$ cat src/rtl/i2c_master_if.sv
`timescale 1ns/1ps
// i2c_master_if: host handshake and open-drain SCL/SDA pair of the I2C master.
// The master modport is the controller's view of the bundle.
// The slave modport is the view of the host and bus model that sit on the far side.
interface i2c_master_if;
    logic       enable;
    logic       start;
    logic [6:0] address;
    logic       read_write_flag;
    logic [7:0] byte_count;
    logic [7:0] data_write;
    logic       data_load;
    logic [7:0] data_read;
    logic       data_valid;
    logic       busy;
    logic       done;
    logic       error;
    logic       scl_in;
    logic       scl_out;
    logic       sda_in;
    logic       sda_out;

    modport master (
        input  enable, start, address, read_write_flag, byte_count, data_write,
        input  scl_in, sda_in,
        output data_load, data_read, data_valid, busy, done, error,
        output scl_out, sda_out
    );

    modport slave (
        output enable, start, address, read_write_flag, byte_count, data_write,
        output scl_in, sda_in,
        input  data_load, data_read, data_valid, busy, done, error,
        input  scl_out, sda_out
    );
endinterface

$ cat src/rtl/i2c_master.sv
`timescale 1ns/1ps
// i2c_master: single-master I2C controller (START, addr/RW byte, data bytes, STOP) on open-drain SCL/SDA.
// Latency: busy and SDA low one clock after an accepted start; one bit per CLK_DIV clocks, 9 bits per byte.
// Backpressure: start ignored while busy or during done; I2C_MASTER_CLOCK_STRETCH_EN lets a slave hold SCL low.
module i2c_master #(
    parameter int CLK_DIV = 8
) (
    input  logic         clock,
    input  logic         reset,
    i2c_master_if.master ifc
);
    // Phase counter holds clocks elapsed since the SCL falling edge of the current bit.
    localparam int CW = $clog2(CLK_DIV + 1);
    localparam logic [CW-1:0] C_QTR  = CW'(CLK_DIV / 4);
    localparam logic [CW-1:0] C_HALF = CW'(CLK_DIV / 2);
    localparam logic [CW-1:0] C_SMP  = CW'(CLK_DIV / 2 + CLK_DIV / 4);
    localparam logic [CW-1:0] C_FULL = CW'(CLK_DIV);

    typedef enum logic [3:0] {
        IDLE,
        START,
        ADDR,
        ADDR_ACK,
        WRITE,
        WRITE_ACK,
        READ,
        READ_ACK,
        STOP,
        BUS_FREE
    } state_t;

    state_t        state_q;
    logic [CW-1:0] cnt_q;
    logic [2:0]    bit_q;
    logic [7:0]    sh_q;
    logic [7:0]    rem_q;
    logic          rw_q;
    logic          nack_q;
    logic          scl_q;
    logic          sda_q;
    logic          busy_q;
    logic          done_q;
    logic          error_q;
    logic          load_q;
    logic          valid_q;
    logic [7:0]    rd_q;

    logic          in_bit_d;
    logic          hold_d;
    logic [CW-1:0] cnt_inc_d;
    logic          drv_d;
    logic          high_d;
    logic          smp_d;
    logic          end_d;

    assign ifc.scl_out    = scl_q;
    assign ifc.sda_out    = sda_q;
    assign ifc.busy       = busy_q;
    assign ifc.done       = done_q;
    assign ifc.error      = error_q;
    assign ifc.data_load  = load_q;
    assign ifc.data_valid = valid_q;
    assign ifc.data_read  = rd_q;

`ifndef I2C_MASTER_CLOCK_STRETCH_EN
    // Without stretching the bus SCL level plays no part in timing.
    logic unused_scl_in;
    assign unused_scl_in = ifc.scl_in;
`endif

    // Bit-cell timing strobes: SDA drive, SCL rise, SDA sample and bit end.
    always_comb begin
        in_bit_d = (state_q == ADDR)  || (state_q == ADDR_ACK) ||
                   (state_q == WRITE) || (state_q == WRITE_ACK) ||
                   (state_q == READ)  || (state_q == READ_ACK);
        hold_d   = 1'b0;
`ifdef I2C_MASTER_CLOCK_STRETCH_EN
        // A slave holding SCL low while we release it freezes the high phase.
        hold_d   = scl_q && !ifc.scl_in && (in_bit_d || (state_q == STOP)) && (cnt_q >= C_HALF);
`endif
        cnt_inc_d = hold_d ? cnt_q : cnt_q + CW'(1);
        drv_d     = !hold_d && (cnt_inc_d == C_QTR);
        high_d    = !hold_d && (cnt_inc_d == C_HALF);
        smp_d     = !hold_d && (cnt_inc_d == C_SMP);
        end_d     = !hold_d && (cnt_inc_d == C_FULL);
    end

    // Transaction sequencer: line drive, shifting, byte accounting and host strobes.
    always_ff @(posedge clock) begin
        if (reset) begin
            state_q <= IDLE;
            cnt_q   <= '0;
            bit_q   <= '0;
            sh_q    <= '0;
            rem_q   <= '0;
            rw_q    <= 1'b0;
            nack_q  <= 1'b0;
            scl_q   <= 1'b1;
            sda_q   <= 1'b1;
            busy_q  <= 1'b0;
            done_q  <= 1'b0;
            error_q <= 1'b0;
            load_q  <= 1'b0;
            valid_q <= 1'b0;
            rd_q    <= '0;
        end else begin
            done_q  <= 1'b0;
            load_q  <= 1'b0;
            valid_q <= 1'b0;

            // SCL waveform shared by every address, data and acknowledge bit.
            if (in_bit_d) begin
                cnt_q <= cnt_inc_d;
                if (high_d) scl_q <= 1'b1;
                if (end_d) begin
                    scl_q <= 1'b0;
                    cnt_q <= '0;
                end
            end

            case (state_q)
                IDLE: begin
                    cnt_q <= '0;
                    // The done cycle is excluded so a request cannot ride on the tail of the last one.
                    if (ifc.enable && ifc.start && !done_q) begin
                        sh_q    <= {ifc.address, ifc.read_write_flag};
                        rw_q    <= ifc.read_write_flag;
                        rem_q   <= ifc.byte_count;
                        error_q <= 1'b0;
                        busy_q  <= 1'b1;
                        sda_q   <= 1'b0;
                        bit_q   <= '0;
                        state_q <= START;
                    end
                end

                START: begin
                    cnt_q <= cnt_inc_d;
                    if (cnt_inc_d == C_HALF) begin
                        scl_q   <= 1'b0;
                        cnt_q   <= '0;
                        bit_q   <= '0;
                        state_q <= ADDR;
                    end
                end

                ADDR: begin
                    if (drv_d) sda_q <= sh_q[7];
                    if (end_d) begin
                        sh_q  <= {sh_q[6:0], 1'b0};
                        bit_q <= bit_q + 3'd1;
                        if (bit_q == 3'd7) state_q <= ADDR_ACK;
                    end
                end

                ADDR_ACK: begin
                    if (drv_d) sda_q <= 1'b1;
                    if (smp_d) nack_q <= ifc.sda_in;
                    if (end_d) begin
                        if (nack_q) begin
                            error_q <= 1'b1;
                            state_q <= STOP;
                        end else if (rem_q == 8'd0) begin
                            state_q <= STOP;
                        end else if (rw_q) begin
                            state_q <= READ;
                        end else begin
                            sh_q    <= ifc.data_write;
                            load_q  <= 1'b1;
                            state_q <= WRITE;
                        end
                    end
                end

                WRITE: begin
                    if (drv_d) sda_q <= sh_q[7];
                    if (end_d) begin
                        sh_q  <= {sh_q[6:0], 1'b0};
                        bit_q <= bit_q + 3'd1;
                        if (bit_q == 3'd7) state_q <= WRITE_ACK;
                    end
                end

                WRITE_ACK: begin
                    if (drv_d) sda_q <= 1'b1;
                    if (smp_d) nack_q <= ifc.sda_in;
                    if (end_d) begin
                        if (nack_q) begin
                            error_q <= 1'b1;
                            state_q <= STOP;
                        end else begin
                            rem_q <= rem_q - 8'd1;
                            if (rem_q == 8'd1) begin
                                state_q <= STOP;
                            end else begin
                                sh_q    <= ifc.data_write;
                                load_q  <= 1'b1;
                                state_q <= WRITE;
                            end
                        end
                    end
                end

                READ: begin
                    if (drv_d) sda_q <= 1'b1;
                    if (smp_d) begin
                        sh_q <= {sh_q[6:0], ifc.sda_in};
                        if (bit_q == 3'd7) begin
                            rd_q    <= {sh_q[6:0], ifc.sda_in};
                            valid_q <= 1'b1;
                        end
                    end
                    if (end_d) begin
                        bit_q <= bit_q + 3'd1;
                        if (bit_q == 3'd7) begin
                            rem_q   <= rem_q - 8'd1;
                            state_q <= READ_ACK;
                        end
                    end
                end

                READ_ACK: begin
                    // NACK the final byte so the slave lets go of SDA before STOP.
                    if (drv_d) sda_q <= (rem_q == 8'd0);
                    if (end_d) state_q <= (rem_q == 8'd0) ? STOP : READ;
                end

                STOP: begin
                    cnt_q <= cnt_inc_d;
                    if (drv_d)  sda_q <= 1'b0;
                    if (high_d) scl_q <= 1'b1;
                    if (end_d) begin
                        sda_q   <= 1'b1;
                        cnt_q   <= '0;
                        state_q <= BUS_FREE;
                    end
                end

                BUS_FREE: begin
                    cnt_q <= cnt_inc_d;
                    if (cnt_inc_d == C_HALF) begin
                        done_q  <= 1'b1;
                        busy_q  <= 1'b0;
                        cnt_q   <= '0;
                        state_q <= IDLE;
                    end
                end

                default: state_q <= IDLE;
            endcase
        end
    end
endmodule

$ cat src/flat_wrapper.sv
// flat-port wrapper written by rule: the top's interface ports become plain ports
module i2c_master_flat 
#(
    parameter int CLK_DIV = 8
)
  (clock, reset, ifc_enable, ifc_start, ifc_address, ifc_read_write_flag, ifc_byte_count, ifc_data_write, ifc_scl_in, ifc_sda_in, ifc_data_load, ifc_data_read, ifc_data_valid, ifc_busy, ifc_done, ifc_error, ifc_scl_out, ifc_sda_out);
  i2c_master_if ifc_i ();
  input  logic clock;
  input  logic reset;
  input wire logic [$bits(ifc_i.enable)-1:0] ifc_enable;
  input wire logic [$bits(ifc_i.start)-1:0] ifc_start;
  input wire logic [$bits(ifc_i.address)-1:0] ifc_address;
  input wire logic [$bits(ifc_i.read_write_flag)-1:0] ifc_read_write_flag;
  input wire logic [$bits(ifc_i.byte_count)-1:0] ifc_byte_count;
  input wire logic [$bits(ifc_i.data_write)-1:0] ifc_data_write;
  input wire logic [$bits(ifc_i.scl_in)-1:0] ifc_scl_in;
  input wire logic [$bits(ifc_i.sda_in)-1:0] ifc_sda_in;
  output wire logic [$bits(ifc_i.data_load)-1:0] ifc_data_load;
  output wire logic [$bits(ifc_i.data_read)-1:0] ifc_data_read;
  output wire logic [$bits(ifc_i.data_valid)-1:0] ifc_data_valid;
  output wire logic [$bits(ifc_i.busy)-1:0] ifc_busy;
  output wire logic [$bits(ifc_i.done)-1:0] ifc_done;
  output wire logic [$bits(ifc_i.error)-1:0] ifc_error;
  output wire logic [$bits(ifc_i.scl_out)-1:0] ifc_scl_out;
  output wire logic [$bits(ifc_i.sda_out)-1:0] ifc_sda_out;
  assign ifc_i.enable = ifc_enable;
  assign ifc_i.start = ifc_start;
  assign ifc_i.address = ifc_address;
  assign ifc_i.read_write_flag = ifc_read_write_flag;
  assign ifc_i.byte_count = ifc_byte_count;
  assign ifc_i.data_write = ifc_data_write;
  assign ifc_i.scl_in = ifc_scl_in;
  assign ifc_i.sda_in = ifc_sda_in;
  assign ifc_data_load = ifc_i.data_load;
  assign ifc_data_read = ifc_i.data_read;
  assign ifc_data_valid = ifc_i.data_valid;
  assign ifc_busy = ifc_i.busy;
  assign ifc_done = ifc_i.done;
  assign ifc_error = ifc_i.error;
  assign ifc_scl_out = ifc_i.scl_out;
  assign ifc_sda_out = ifc_i.sda_out;
  i2c_master #(.CLK_DIV(CLK_DIV)) u_core (.clock(clock), .reset(reset), .ifc(ifc_i));
endmodule
$ cat config.mk
export PLATFORM = asap7
export DESIGN_NAME = i2c_master_flat
export DESIGN_NICKNAME = d
export VERILOG_FILES = /design/src/rtl/i2c_master_if.sv /design/src/rtl/i2c_master.sv /design/src/flat_wrapper.sv
export SDC_FILE = /design/constraint.sdc
export NUM_CORES = 1
export LEC_CHECK = 0
export BUFFER_PORTS_ARGS = -buffer_cell BUFx2_ASAP7_75t_R
export CAP_MARGIN = 25
export CORE_MARGIN = 0.75
export CORE_UTILIZATION = 47
export CORNER = BC
export DETAILED_ROUTE_END_ITERATION = 6
export HOLD_SLACK_MARGIN = 6.0
export PLACE_DENSITY = 0.8
export SETUP_SLACK_MARGIN = 15.0
export SLEW_MARGIN = 20
export SYNTH_ARGS = -nofsm -noshare
export SYNTH_HDL_FRONTEND = slang
export SYNTH_SLANG_ARGS = --single-unit
$ cat constraint.sdc
# times in ps, capacitances in fF
create_clock -name clock -period 430 [get_ports clock]
set_clock_uncertainty 5 [all_clocks]
set_input_delay 86 -clock clock [delete_from_list [all_inputs] [get_ports clock]]
set_output_delay 86 -clock clock [all_outputs]
set_load 2 [all_outputs]
; ---- Word-level counts from Yosys, hierarchy flattened
; Cells that the tools add are included.
[totals]
ff_bits = 44
inputBits = 30
out_inout_bits = 15
word_cells = 171
[op_classes]
addsub = 3
eq_ne = 42
n_mux = 74
bitwise = 3
reduce_logical = 34
[ops]
columns = op, n
row1 = 8-bit two-way mux, 15
row2 = 4-bit two-way mux, 21
row3 = 4-bit case mux with 10 select lines, 1
row4 = 8-bit case mux with 5 select lines, 1
row5 = "2-bit by 1-bit != test with 1-bit output, second input constant", 18
row6 = "4-bit by 3-bit equality test with 1-bit output, second input constant", 6
row7 = 1-bit two-way mux, 24
row8 = 8-bit case mux with 3 select lines, 1
row9 = "2-bit != test, second input constant", 8
row10 = 13-bit AND reduction, 1
row11 = "4-bit by 2-bit equality test with 1-bit output, second input constant", 3
row12 = "4-bit equality test, second input constant", 3
row13 = 4-bit case mux with 3 select lines, 1
row14 = 6-bit AND reduction, 2
row15 = 11-bit AND reduction, 1
row16 = 5-bit nonzero test, 2
row17 = 3-bit two-way mux, 3
row18 = 3-bit case mux with 3 select lines, 1
row19 = 3-bit OR reduction, 3
row20 = "8-bit by 1-bit equality test with 1-bit output, second input constant", 1
row21 = 8-bit logical NOT, 1
row22 = 1-bit case mux with 2 select lines, 4
row23 = 4-bit AND reduction, 2
row24 = 2-bit OR reduction, 4
row25 = 18 further kinds, 29

; ---- Depth between registers and ports, before layout
; Gate-level depths: netlist (run 1).
[logic_depth]
ltp_word = 9
depth_mapped = 10
mapped_depth_nobuf = 6

; ---- Worst setup path after synthesis (run 1)
; Ideal clock, no wire load.
[synth_timing]
kind = register to register
startpoint = reg u_core.cnt_q[1]
endpoint = reg u_core.sh_q[6]
setup_ps = 15.2
arrival_ps = 214.8
slack_ps = 195.0
stages_incl_launch_ff = 9
n_path_buf = 2
cell_sequence = DFFHQNx1 > INVx1 > OR4x2 > AO222x2 > OR4x1 > BUFx6f > BUFx12f > NAND2x1 > OA211x2
[synth_between]
elab_chain_cells = 4
elab_cells_between_ends = 8
[synth_rtl]
columns = element, line_no
row1 = from (decl), i2c_master.sv:33  ; logic [CW-1:0] cnt_q;
row2 = from (signal assigned), i2c_master.sv:113  ; cnt_q <= cnt_inc_d;
row3 = from (signal assigned), i2c_master.sv:138  ; cnt_q <= cnt_inc_d;
row4 = from (signal assigned), i2c_master.sv:229  ; cnt_q <= cnt_inc_d;
row5 = 4-bit by 1-bit adder with 4-bit output (*), i2c_master.sv:81  ; cnt_inc_d = hold_d ? cnt_q : cnt_q + CW'(1);
row6 = 4-bit equality test / 4-bit by 3-bit equality test with 1-bit output (equally long branches), "i2c_master.sv:85, i2c_master.sv:84"
row7 = 2-bit by 1-bit != test with 1-bit output (no line), -
row8 = 11-bit AND reduction (no line) (*), -
row9 = to (signal assigned), i2c_master.sv:126  ; sh_q <= {ifc.address, ifc.read_write_flag};
row10 = to (signal assigned), i2c_master.sv:150  ; sh_q <= {sh_q[6:0], 1'b0};
row11 = to (signal assigned), i2c_master.sv:168  ; sh_q <= ifc.data_write;
row12 = to (decl), i2c_master.sv:35  ; logic [7:0] sh_q;
; Every way passes the cells marked *; elsewhere a longest branch is shown, timed or not.
; A chain may end at the register's enable or synchronous reset.

; ---- Final worst setup path (run 1)
[layout_timing]
startpoint = reg u_core.state_q[1]
endpoint = reg u_core.sh_q[3]
[layout_between]
elab_chain_cells = 4
elab_cells_between_ends = 20
[layout_rtl]
columns = element, line_no
row1 = from (decl), i2c_master.sv:32  ; state_t state_q;
row2 = from (signal assigned), i2c_master.sv:225  ; if (end_d) state_q <= (rem_q == 8'd0) ? STOP : READ;
row3 = 4-bit by 3-bit equality test with 1-bit output / 4-bit by 2-bit equality test with 1-bit output (equally long branches), i2c_master.sv:121  ; case (state_q)
row4 = 2-bit OR reduction (no line), -
row5 = 5-bit nonzero test (no line) / 2-bit by 1-bit != test with 1-bit output (equally long branches), -
row6 = 11-bit AND reduction (no line), -
; Parallel ways exist; a longest one is shown, timed or not.

==> impl_metrics.py, run 1 <==
metrics = {
    "cells_and_area": {
        "fin_nets": 395,
        "layout-drive-gt1-share": 0.303,
        "antenna-diode-count": 0,
        "syn_to_final_growth_pct": 8.45,
    },
    "placement": {
        "hpwl_um": 574,
        "place_congestion": 0.548,
        "port_buffers": 43,
    },
    "status": {
        "status": "finished, final reports clean",
    },
    "global_routing": {
        "grt_pass1_vias": 2972,
        "grt_remaining_overflow": 0,
        "grt_pass1_wl_mm": 1.27,
        "grt_start_max_net_pins": 35,
        "grt_usage": 0.0835,
    },
    "yosys": {
        "ys_types": 36,
        "synthTopCellsByArea": "DFFHQNx1, NAND2x1, OA211x2",
        "synth-simple-area-share": 0.273,
        "synth_cells": 339,
        "avgSynthCellArea_um2": 0.121,
        "ys_ff_latch": 44,
        "synthXorXnorAreaFrac": 0.00392,
        "netlist.area_leader.share": 0.314,
        "yosysSeqAreaShare": 0.314,
        "syn_nets": 369,
        "synth-adder-area-share": 0,
        "synthesis.area_um2": 40.9,
        "synth_top_area_cell": "DFFHQNx1",
        "synth_compound_area_frac": 0.296,
        "synth_comb_area_leader": "compound AO/OA/AOI/OAI gates",
        "synth_warnings": 1,
    },
    "clock_tree": {
        "root_buffer": "BUFx2",
        "htreeDepth": 2,
        "ctsHoldBuffers": 0,
        "cts_inserted_buffers": 5,
        "tritoncts": "built",
        "postCtsSetupRepairBufs": 0,
        "cts_resized": 0,
        "clkSinkCount": 44,
        "insertion_delay_ps": 43,
        "path_clk_slew_ps": 35,
        "clk_path_buf_depth": 2,
    },
    "drt": {
        "dr.pass1.iters": 4,
        "wl_um": 787,
        "antenna_left": 0,
        "drt_iter0_markers": 152,
        "drc": 0,
        "post_drt_wl_per_cell_um": 1.81,
        "via_count": 3111,
        "viasPerCell": 7.17,
    },
    "critical_path": {
        "worstPathCellList": "XOR2x2, AND3x1, AO222x2, OR4x1, NAND2x1, OA211x2",
        "worstPathRequired_ps": 458,
        "crit_slowest_cell": "DFFHQNx1",
        "worstPathArrival_ps": 332,
        "slowest_delay_ps": 75,
        "cp-start-kind": "flip-flop",
        "crit_fanout": 16,
        "worst-setup-path-type": "reg2reg",
        "r2r_cells": 6,
        "end_kind": "flip-flop",
    },
    "sta": {
        "finalCriticalPeriod_ps": 304,
        "tightest_slew_ps": 148,
        "slew_headroom": 0.539,
        "rsz0062_at_grt": "no",
        "timing.fmax_mhz": 3290,
        "maxSlewViolCount": 0,
        "finalHoldViolCount": 0,
        "finalCritPeriodShare": 0.707,
        "final.setup.tns_ps": 0,
        "setup_viol": 0,
        "whs_ps": 40.3,
    },
    "die": {
        "dieHeight_um": 10.8,
        "initial_core_util": 0.479,
        "die_area_um2": 117,
        "die_w_um": 10.8,
        "ios": 45,
        "rows": 34,
        "coreArea_um2": 85.3,
    },
    "worst_hold_path": {
        "min_path_cells": 1,
        "min_path_type": "reg2reg",
    },
    "pwr": {
        "p_leak_nw": 26.9,
        "vdd_ir_drop_max_v": 0.00391,
        "finalPower_w": 0.000783,
        "p_per_area_mw_per_mm2": 17700,
    },
    "job": {
        "drv_cap": 0,
    },
}
-- cell type report --
cell class              count  area, um2
well taps                  68       1.98
repair buffers             43       3.13
clock buffers               6      0.802
inverters                  44       1.98
clock inverters             2      0.190
fillers                   446       40.9
multi-input cells         227       23.4
flip-flops and latches     44       12.8
-- per-layer routing --
metal	routed length, um	global-route usage	vias up
M7	0	0	-
M6	1	0	0
M5	14	0.0170	3
M4	79	0.0213	27
M3	402	0.180	165
M2	290	0.183	1660
M1	-	-	1256
-- cells by family (layout without fill, tap and decap cells) --
kind of cell           Yosys count  in the layout
flip-flops                      44             44
AO/OA/AOI/OAI                  106            106
AND/OR/NAND/NOR                120            120
XOR/XNOR                         1              1
buffers and inverters           68             95
-- synthesized netlist by cell type (all sizes together) --
cell,count
NOR2,19
OAI21,10
AO32,7
OA211,24
AO221,7
NAND3,1
XOR2,1
OA31,1
AO22,8
OR3,12
AOI21,6
AND4,11
OA21,13
OR4,10
AOI221,1
AND3,17
DFFHQN,44
AO222,1
AND2,13
NAND2,33
BUF,24
OR5,1
AOI211,2
NOR3,1
INV,44
AO21,26
AND5,2
-- through the flow --
stage	worst slack, ps	utilization	area (um2)	instances
4_1_cts	132	0.520	44.3	434
5_1_grt	123	0.520	44.3	434
3_3_place_gp	137	0.508	43.3	426
6_report	126	0.520	44.3	434
3_5_place_dp	134	0.508	43.3	426
2_1_floorplan	195	-	40.9	339
-- layout by cell type (no fill, tap or decap), drive strengths merged --
master and instances:
AND5 2, DFFHQN 44, AND3 17, AOI21 6, OA211 24, BUF 49, OR3 12, AO22 8
NAND2 33, XOR2 1, OA21 13, AOI211 2, AO221 7, NOR2 19, OR4 10, AO222 1
AO21 26, AND4 11, AND2 13, NOR3 1, OR5 1, NAND3 1, INV 46, OAI21 10
AO32 7, AOI221 1, OA31 1
-- flip-flops by register name, summed over array words and instances, names as in the netlist, 3 cells and up --
signal / count
u_core.sh_q: 8
u_core.ifc.data_read: 8
u_core.state_q: 4
u_core.bit_q: 3
u_core.cnt_q: 4
u_core.rem_q: 8
-- worst max-delay path, delay by kind of cell (launching register included) --
family | cells | cell delay (ps)
and+or+nand+nor | 3 | 110
AOI/OAI and AO/OA | 2 | 60
DFF | 1 | 75
xor gates and xnor gates | 1 | 39
-- worst paths after layout --
path	startpoint	endpoint	slack (ps)
min reg2reg	u_core.cnt_q[3]	u_core.cnt_q[3]	40
max	u_core.state_q[1]	u_core.sh_q[3]	126
max reg2reg	u_core.state_q[1]	u_core.sh_q[3]	126
min	u_core.cnt_q[3]	u_core.cnt_q[3]	40
-- where the power goes --
group,switching [W],internal [W],leakage [nW]
clock,0.0000576,0.0000507,0.821
combinational,0.000218,0.000186,18.9
sequential,0.0000496,0.000221,7.12
Note: power is estimated with default switching activity, not from simulation.
==> inputs of run 2 (changes only) <==
--- a/config.mk
+++ b/config.mk
@@ -5,6 +5,7 @@
 export SDC_FILE = /design/constraint.sdc
 export NUM_CORES = 1
 export LEC_CHECK = 0
+export ABC_AREA = 1
 export BUFFER_PORTS_ARGS = -buffer_cell BUFx2_ASAP7_75t_R
 export CAP_MARGIN = 25
 export CORE_MARGIN = 0.75
@@ -12,7 +13,7 @@
 export CORNER = BC
 export DETAILED_ROUTE_END_ITERATION = 6
 export HOLD_SLACK_MARGIN = 6.0
-export PLACE_DENSITY = 0.8
+export PLACE_DENSITY = 0.82
 export SETUP_SLACK_MARGIN = 15.0
 export SLEW_MARGIN = 20
 export SYNTH_ARGS = -nofsm -noshare
==> constraint.sdc (replaced) <==
# times in ps, capacitances in fF
create_clock -name clock -period 270 [get_ports clock]
set_clock_uncertainty 5 [all_clocks]
set_input_delay 54 -clock clock [delete_from_list [all_inputs] [get_ports clock]]
set_output_delay 54 -clock clock [all_outputs]
set_load 2 [all_outputs]
==> run 2 against run 1 <==
- maximum frequency grew 22%
- critical path depth grew 2
- highest routed layer is now M5
- sequential share of layout area shrank 5.1 points
- global-route usage shrank 0.13 points
- utilization grew 1.4 points
- flip-flop and latch count is the same
- worst setup slack lost 110 ps
==> impl_metrics.py, run 2 <==
metrics = {
    "status": {
        "status": "finished, final reports clean",
    },
    "drt": {
        "drt_iter0_markers": 70,
        "drc": 0,
        "via_count": 3526,
        "viasPerCell": 6.41,
        "wl_um": 873,
        "post_drt_wl_per_cell_um": 1.59,
        "antenna_left": 0,
        "dr.pass1.iters": 4,
    },
    "cells_and_area": {
        "fin_nets": 505,
        "fillers": 526,
        "syn_to_final_growth_pct": 11.5,
        "antenna-diode-count": 0,
        "register_area_um2": 12.9,
        "final_cell_mix": "NAND2x1, INVx1, BUFx2",
        "multi_input_area_um2": 30.7,
        "layout-drive-gt1-share": 0.231,
        "final_common_cell": "NAND2x1",
        "fin_area_um2": 54.1,
        "final_cells": 550,
    },
    "sta": {
        "finalCriticalPeriod_ps": 250,
        "final.setup.tns_ps": 0,
        "finalHoldViolCount": 0,
        "tightest_slew_ps": 93.3,
        "worst_slack_ps": 20.1,
        "maxSlewViolCount": 0,
        "slew_headroom": 0.708,
        "timing.fmax_mhz": 4000,
        "setup_viol": 0,
        "finalCritPeriodShare": 0.925,
        "rsz0062_at_grt": "no",
    },
    "global_routing": {
        "grt_usage": 0.0822,
        "grt_start_max_net_pins": 19,
        "grt_pass1_wl_mm": 1.48,
        "grt_pass1_vias": 3386,
        "grt_remaining_overflow": 0,
    },
    "clock_tree": {
        "tritoncts": "built",
        "cts_inserted_buffers": 5,
        "insertion_delay_ps": 44,
        "root_buffer": "BUFx2",
        "ctsHoldBuffers": 0,
        "htreeDepth": 2,
        "clkSinkCount": 44,
        "path_clk_slew_ps": 34,
        "clk_path_buf_depth": 2,
    },
    "pwr": {
        "p_leak_nw": 34.1,
        "vdd_ir_drop_max_v": 0.00647,
        "finalPower_w": 0.00129,
        "p_per_area_mw_per_mm2": 23900,
    },
    "worst_hold_path": {
        "min_to": "u_core.nack_q",
        "hold_start": "ifc_sda_in",
        "min_path_cells": 2,
        "min_path_type": "in2reg",
    },
    "yosys": {
        "netlist_top_cells_count": "NAND2x1, INVx1, AOI21x1, DFFHQNx1, NOR2x1",
        "yosysMostFrequentCell": "NAND2x1",
        "synth-async-reset-ratio": 0,
        "yosysSeqAreaShare": 0.264,
        "netlist.area_leader.share": 0.264,
        "ys_types": 30,
        "synthesis.area_um2": 48.5,
        "ys_ff_latch": 44,
        "ys.flop_type": "DFFHQNx1",
        "synth_top_area_cell": "DFFHQNx1",
        "synth_warnings": 1,
        "avgSynthCellArea_um2": 0.114,
        "syn_nets": 457,
        "synth_cells": 427,
        "synthTopCellsByArea": "DFFHQNx1, NAND2x1, AOI21x1",
    },
    "placement": {
        "hpwl_um": 688,
        "placed_cell_area_um2": 53.2,
        "place_congestion": 0.583,
        "port_buffers": 43,
        "placedCellCount": 541,
        "place_ws_ps": 16.7,
    },
    "critical_path": {
        "cp-start-kind": "flip-flop",
        "r2r_start": "u_core.state_q[0]",
        "crit_fanout": 9,
        "worstPathArrival_ps": 276,
        "worstPathCellList": "NAND2x1, NOR2x1, NAND2x1, NAND2x1, OR2x2, NOR2x2, NAND2x1, AOI21x1",
        "r2r-end": "u_core.rem_q[1]",
        "end_kind": "flip-flop",
        "worst-setup-path-type": "reg2reg",
        "slowest_delay_ps": 67,
        "crit_top_cell": "NAND2x1",
        "crit_slowest_cell": "DFFHQNx2",
        "rrSetupSlack_ps": 20,
        "r2r_cells": 8,
        "worstPathRequired_ps": 296,
    },
    "die": {
        "initial_core_util": 0.479,
        "die_area_um2": 136,
        "die_w_um": 11.7,
        "coreArea_um2": 101,
        "dieHeight_um": 11.7,
        "ios": 45,
        "rows": 37,
    },
    "job": {
        "drv_cap": 0,
    },
}
run 2: timing repair:
item / in CTS / in global routing
gates resized for setup: 2 / 3
setup buffers: 0 / 1
setup endpoints to repair: 8 / 19
hold endpoints to repair: 0 / 0
cloned: 0 / 0
run 2: logic make-up after synthesis:
| group | after synthesis | share of synthesized area |
|---|---|---|
| DFF | 44 | 0.264 |
| xor gates and xnor gates | 2 | 0.00661 |
| AOI/OAI and AO/OA | 128 | 0.299 |
| and+or+nand+nor | 164 | 0.326 |
| buffers and inverters | 89 | 0.105 |
run 2: worst max-delay path by stage:
| stage | to | from | cells past startpoint |
|---|---|---|---|
| 5_1_grt | u_core.rem_q[1] | u_core.state_q[0] | 8 |
| 3_3_place_gp | u_core.rem_q[0] | u_core.state_q[0] | 8 |
| 3_5_place_dp | u_core.rem_q[1] | u_core.state_q[1] | 8 |
| 2_1_floorplan | u_core.rem_q[5] | u_core.state_q[0] | 10 |
| 6_report | u_core.rem_q[1] | u_core.state_q[0] | 8 |
| 4_1_cts | u_core.rem_q[1] | u_core.state_q[3] | 8 |
run 2: final cells by class:
| cell class | instances | share of cell area |
|---|---|---|
| multi-input cells | 294 | 0.567 |
| flip-flops and latches | 44 | 0.238 |
| repair buffers | 55 | 0.0784 |
| inverters | 75 | 0.0649 |
| well taps | 74 | 0.0399 |
| clock buffers | 5 | 0.00673 |
| clock inverters | 3 | 0.00512 |
run 2: power breakdown:
group	total, W	switching, W	internal, W
Clock	0.000130	0.0000953	0.0000348
Sequential	0.000393	0.0000573	0.000336
Combinational	0.000770	0.000519	0.000251
Total	0.00129	0.000672	0.000621
run 2: per-stage QoR:
step / hold WS, ps / utilization
floorplan: 30.1 / -
global placement: 32.8 / 0.525
finish: 28.5 / 0.534
global route: 27.6 / 0.534
CTS: 28.3 / 0.531
detailed placement: 32.8 / 0.525
run 2: worst max-delay path, delay by kind of cell, from the launching register on:
family             cells  cell delay, ps
AOI/OAI and AO/OA      1              10
DFF                    1              67
and+or+nand+nor        7             151
run 2: per-layer routing:
metal	vias to the layer above	GRT usage	wire [um]
M7	-	0	0
M6	0	0	0
M5	0	0.0193	26
M4	34	0.0201	76
M3	206	0.170	434
M2	1828	0.188	335
M1	1458	-	-
==> inputs of run 3 (changes only) <==
--- a/config.mk
+++ b/config.mk
@@ -5,15 +5,16 @@
 export SDC_FILE = /design/constraint.sdc
 export NUM_CORES = 1
 export LEC_CHECK = 0
-export ABC_AREA = 1
+export ABC_AREA = 0
 export BUFFER_PORTS_ARGS = -buffer_cell BUFx2_ASAP7_75t_R
 export CAP_MARGIN = 25
 export CORE_MARGIN = 0.75
 export CORE_UTILIZATION = 47
 export CORNER = BC
+export CTS_BUF_LIST = BUFx8_ASAP7_75t_R BUFx16f_ASAP7_75t_R
 export DETAILED_ROUTE_END_ITERATION = 6
 export HOLD_SLACK_MARGIN = 6.0
-export PLACE_DENSITY = 0.82
+export PLACE_DENSITY = 0.83
 export SETUP_SLACK_MARGIN = 15.0
 export SLEW_MARGIN = 20
 export SYNTH_ARGS = -nofsm -noshare
==> run 3 against run 2 <==
- maximum frequency is 0.64% higher
- via count decreased by 10%
- worst setup slack better by 1.6 ps
- sequential share of layout area rose by 4.1 points
- power up 1.8%
- critical path depth decreased by 2
- utilization up 0.64 points
- die area is 14% lower
- clock power is 68% higher
- global-route usage up 0.40 points
- critical endpoint is now u_core.rem_q[5]
- highest routed layer unchanged
==> impl_metrics.py, run 3 (synthesis gave the netlist of run 1 again) <==
metrics = {
    "sta": {
        "finalCritPeriodShare": 0.920,
        "final.setup.tns_ps": 0,
        "finalHoldViolCount": 0,
        "setup_viol": 0,
        "worst_slack_ps": 21.7,
        "rsz0062_at_grt": "no",
        "tightest_slew_ps": 64.8,
        "finalCriticalPeriod_ps": 248,
        "timing.fmax_mhz": 4030,
        "maxSlewViolCount": 0,
        "slew_headroom": 0.797,
    },
    "critical_path": {
        "cp-start-kind": "flip-flop",
        "worstPathCellList": "INVx2, OR4x1, AND2x4, OA211x2, NAND2x1, AO32x1",
        "crit_fanout": 15,
        "crit_buf_inv": 1,
        "worst-setup-path-type": "reg2reg",
        "slowest_delay_ps": 61,
        "crit_slowest_cell": "DFFHQNx1",
        "worstPathArrival_ps": 274,
        "worstPathRequired_ps": 296,
        "end_kind": "flip-flop",
        "cp_top_family": "simple AND/OR/NAND/NOR gates",
    },
    "drt": {
        "via_count": 3174,
        "viasPerCell": 7.07,
        "drt_iter0_markers": 101,
        "m2Wirelength_um": 301,
        "antenna_left": 0,
        "post_drt_wl_per_cell_um": 1.78,
        "route.m4.wl_um": 82,
        "dr.pass1.iters": 4,
        "drc": 0,
        "wl_um": 798,
        "wl_m3_um": 398,
    },
    "global_routing": {
        "grt_pass1_vias": 2962,
        "busiest_layer": "M2",
        "grt_start_max_net_pins": 32,
        "m4_usage": 0.0202,
        "grt_pass1_wl_mm": 1.30,
        "grtUsagem2": 0.195,
        "grt_remaining_overflow": 0,
        "grt_usage": 0.0862,
        "m3_usage": 0.179,
    },
    "cells_and_area": {
        "layout-drive-gt1-share": 0.333,
        "final_cell_mix": "BUFx2, DFFHQNx1, INVx1",
        "fin_util": 0.540,
        "fin_nets": 410,
        "syn_to_final_growth_pct": 12.7,
        "antenna-diode-count": 0,
    },
    "placement": {
        "port_buffers": 43,
        "hpwl_um": 593,
        "place_congestion": 0.545,
        "place_ws_ps": 21.5,
    },
    "job": {
        "drv_cap": 0,
    },
    "clock_tree": {
        "cts_inserted_buffers": 5,
        "clkSinkCount": 44,
        "insertion_delay_ps": 38,
        "path_clk_slew_ps": 15,
        "ctsHoldBuffers": 0,
        "tritoncts": "built",
        "clk_path_buf_depth": 2,
        "root_buffer": "BUFx8",
        "htreeDepth": 2,
    },
    "die": {
        "coreArea_um2": 85.3,
        "die_area_um2": 117,
        "die_w_um": 10.8,
        "rows": 34,
        "ios": 45,
        "dieHeight_um": 10.8,
        "initial_core_util": 0.479,
    },
    "pwr": {
        "finalPower_w": 0.00132,
        "p_per_area_mw_per_mm2": 28600,
        "p_leak_nw": 29.0,
        "vdd_ir_drop_max_v": 0.00775,
    },
    "status": {
        "status": "finished, final reports clean",
    },
    "worst_hold_path": {
        "min_path_type": "in2reg",
    },
}
run 3: changes by cell type in the layout (fill, tap and decap cells not counted), sizes merged, moves of 10 or more:
cell   delta
NAND3    -14
OAI21    -33
NOR2     -27
OA211    +14
AOI21    -38
INV      -32
AND3     +10
OR3      +11
AND4     +11
NAND2    -48
run 3: cell type report:
class                           count  area [um2]
Clock buffer                        6        1.20
Clock inverter                      2       0.190
Fill cell                         433        39.2
Inverter                           44        1.98
Multi-Input combinational cell    227        23.4
Sequential cell                    44        12.8
Tap cell                           68        1.98
Timing Repair Buffer               58        4.45
run 3: worst paths after layout:
check / start / end / slack, ps / depth (start not counted)
setup / recovery: u_core.state_q[3] / u_core.rem_q[5] / 22 / 6
hold / removal: ifc_byte_count[4] / u_core.rem_q[4] / 29 / 3
setup reg to reg: u_core.state_q[3] / u_core.rem_q[5] / 22 / 6
hold reg to reg: u_core.cnt_q[3] / u_core.cnt_q[3] / 39 / 1
run 3: report_power, final:
group / switching (W) / leakage, nW / internal (W)
Combinational: 0.000362 / 20.6 / 0.000312
Sequential: 0.0000698 / 7.16 / 0.000354
Clock: 0.0000961 / 1.23 / 0.000123
run 3: what timing repair did:
| item | in CTS | in global routing |
|---|---|---|
| resized for setup | 0 | 1 |
| endpoints found under the setup margin | 0 | 1 |
| setup buffers | 0 | 0 |
run 3: stage by stage:
| stage | hold WS (ps) | cells | instance area [um2] |
|---|---|---|---|
| 6_report | 29.5 | 449 | 46.1 |
| 5_1_grt | 31.2 | 449 | 46.1 |
| 4_1_cts | 30.0 | 449 | 46.0 |
| 3_5_place_dp | 38.2 | 441 | 44.7 |
| 3_3_place_gp | 38.2 | 441 | 44.7 |
| 2_1_floorplan | 36.4 | 339 | 40.9 |
run 3: worst register-to-register path: stages, from the launching register on:
cell and delay (ps):
DFFHQNx1 61, INVx2 21, OR4x1 40, AND2x4 25, OA211x2 43, NAND2x1 26, AO32x1 22
run 3: routing by layer:
metal / vias up / share of wire
M7: - / 0
M2: 1680 / 0.38
M6: 0 / 0
M5: 0 / 0.019
M3: 184 / 0.50
M1: 1286 / -
M4: 24 / 0.10
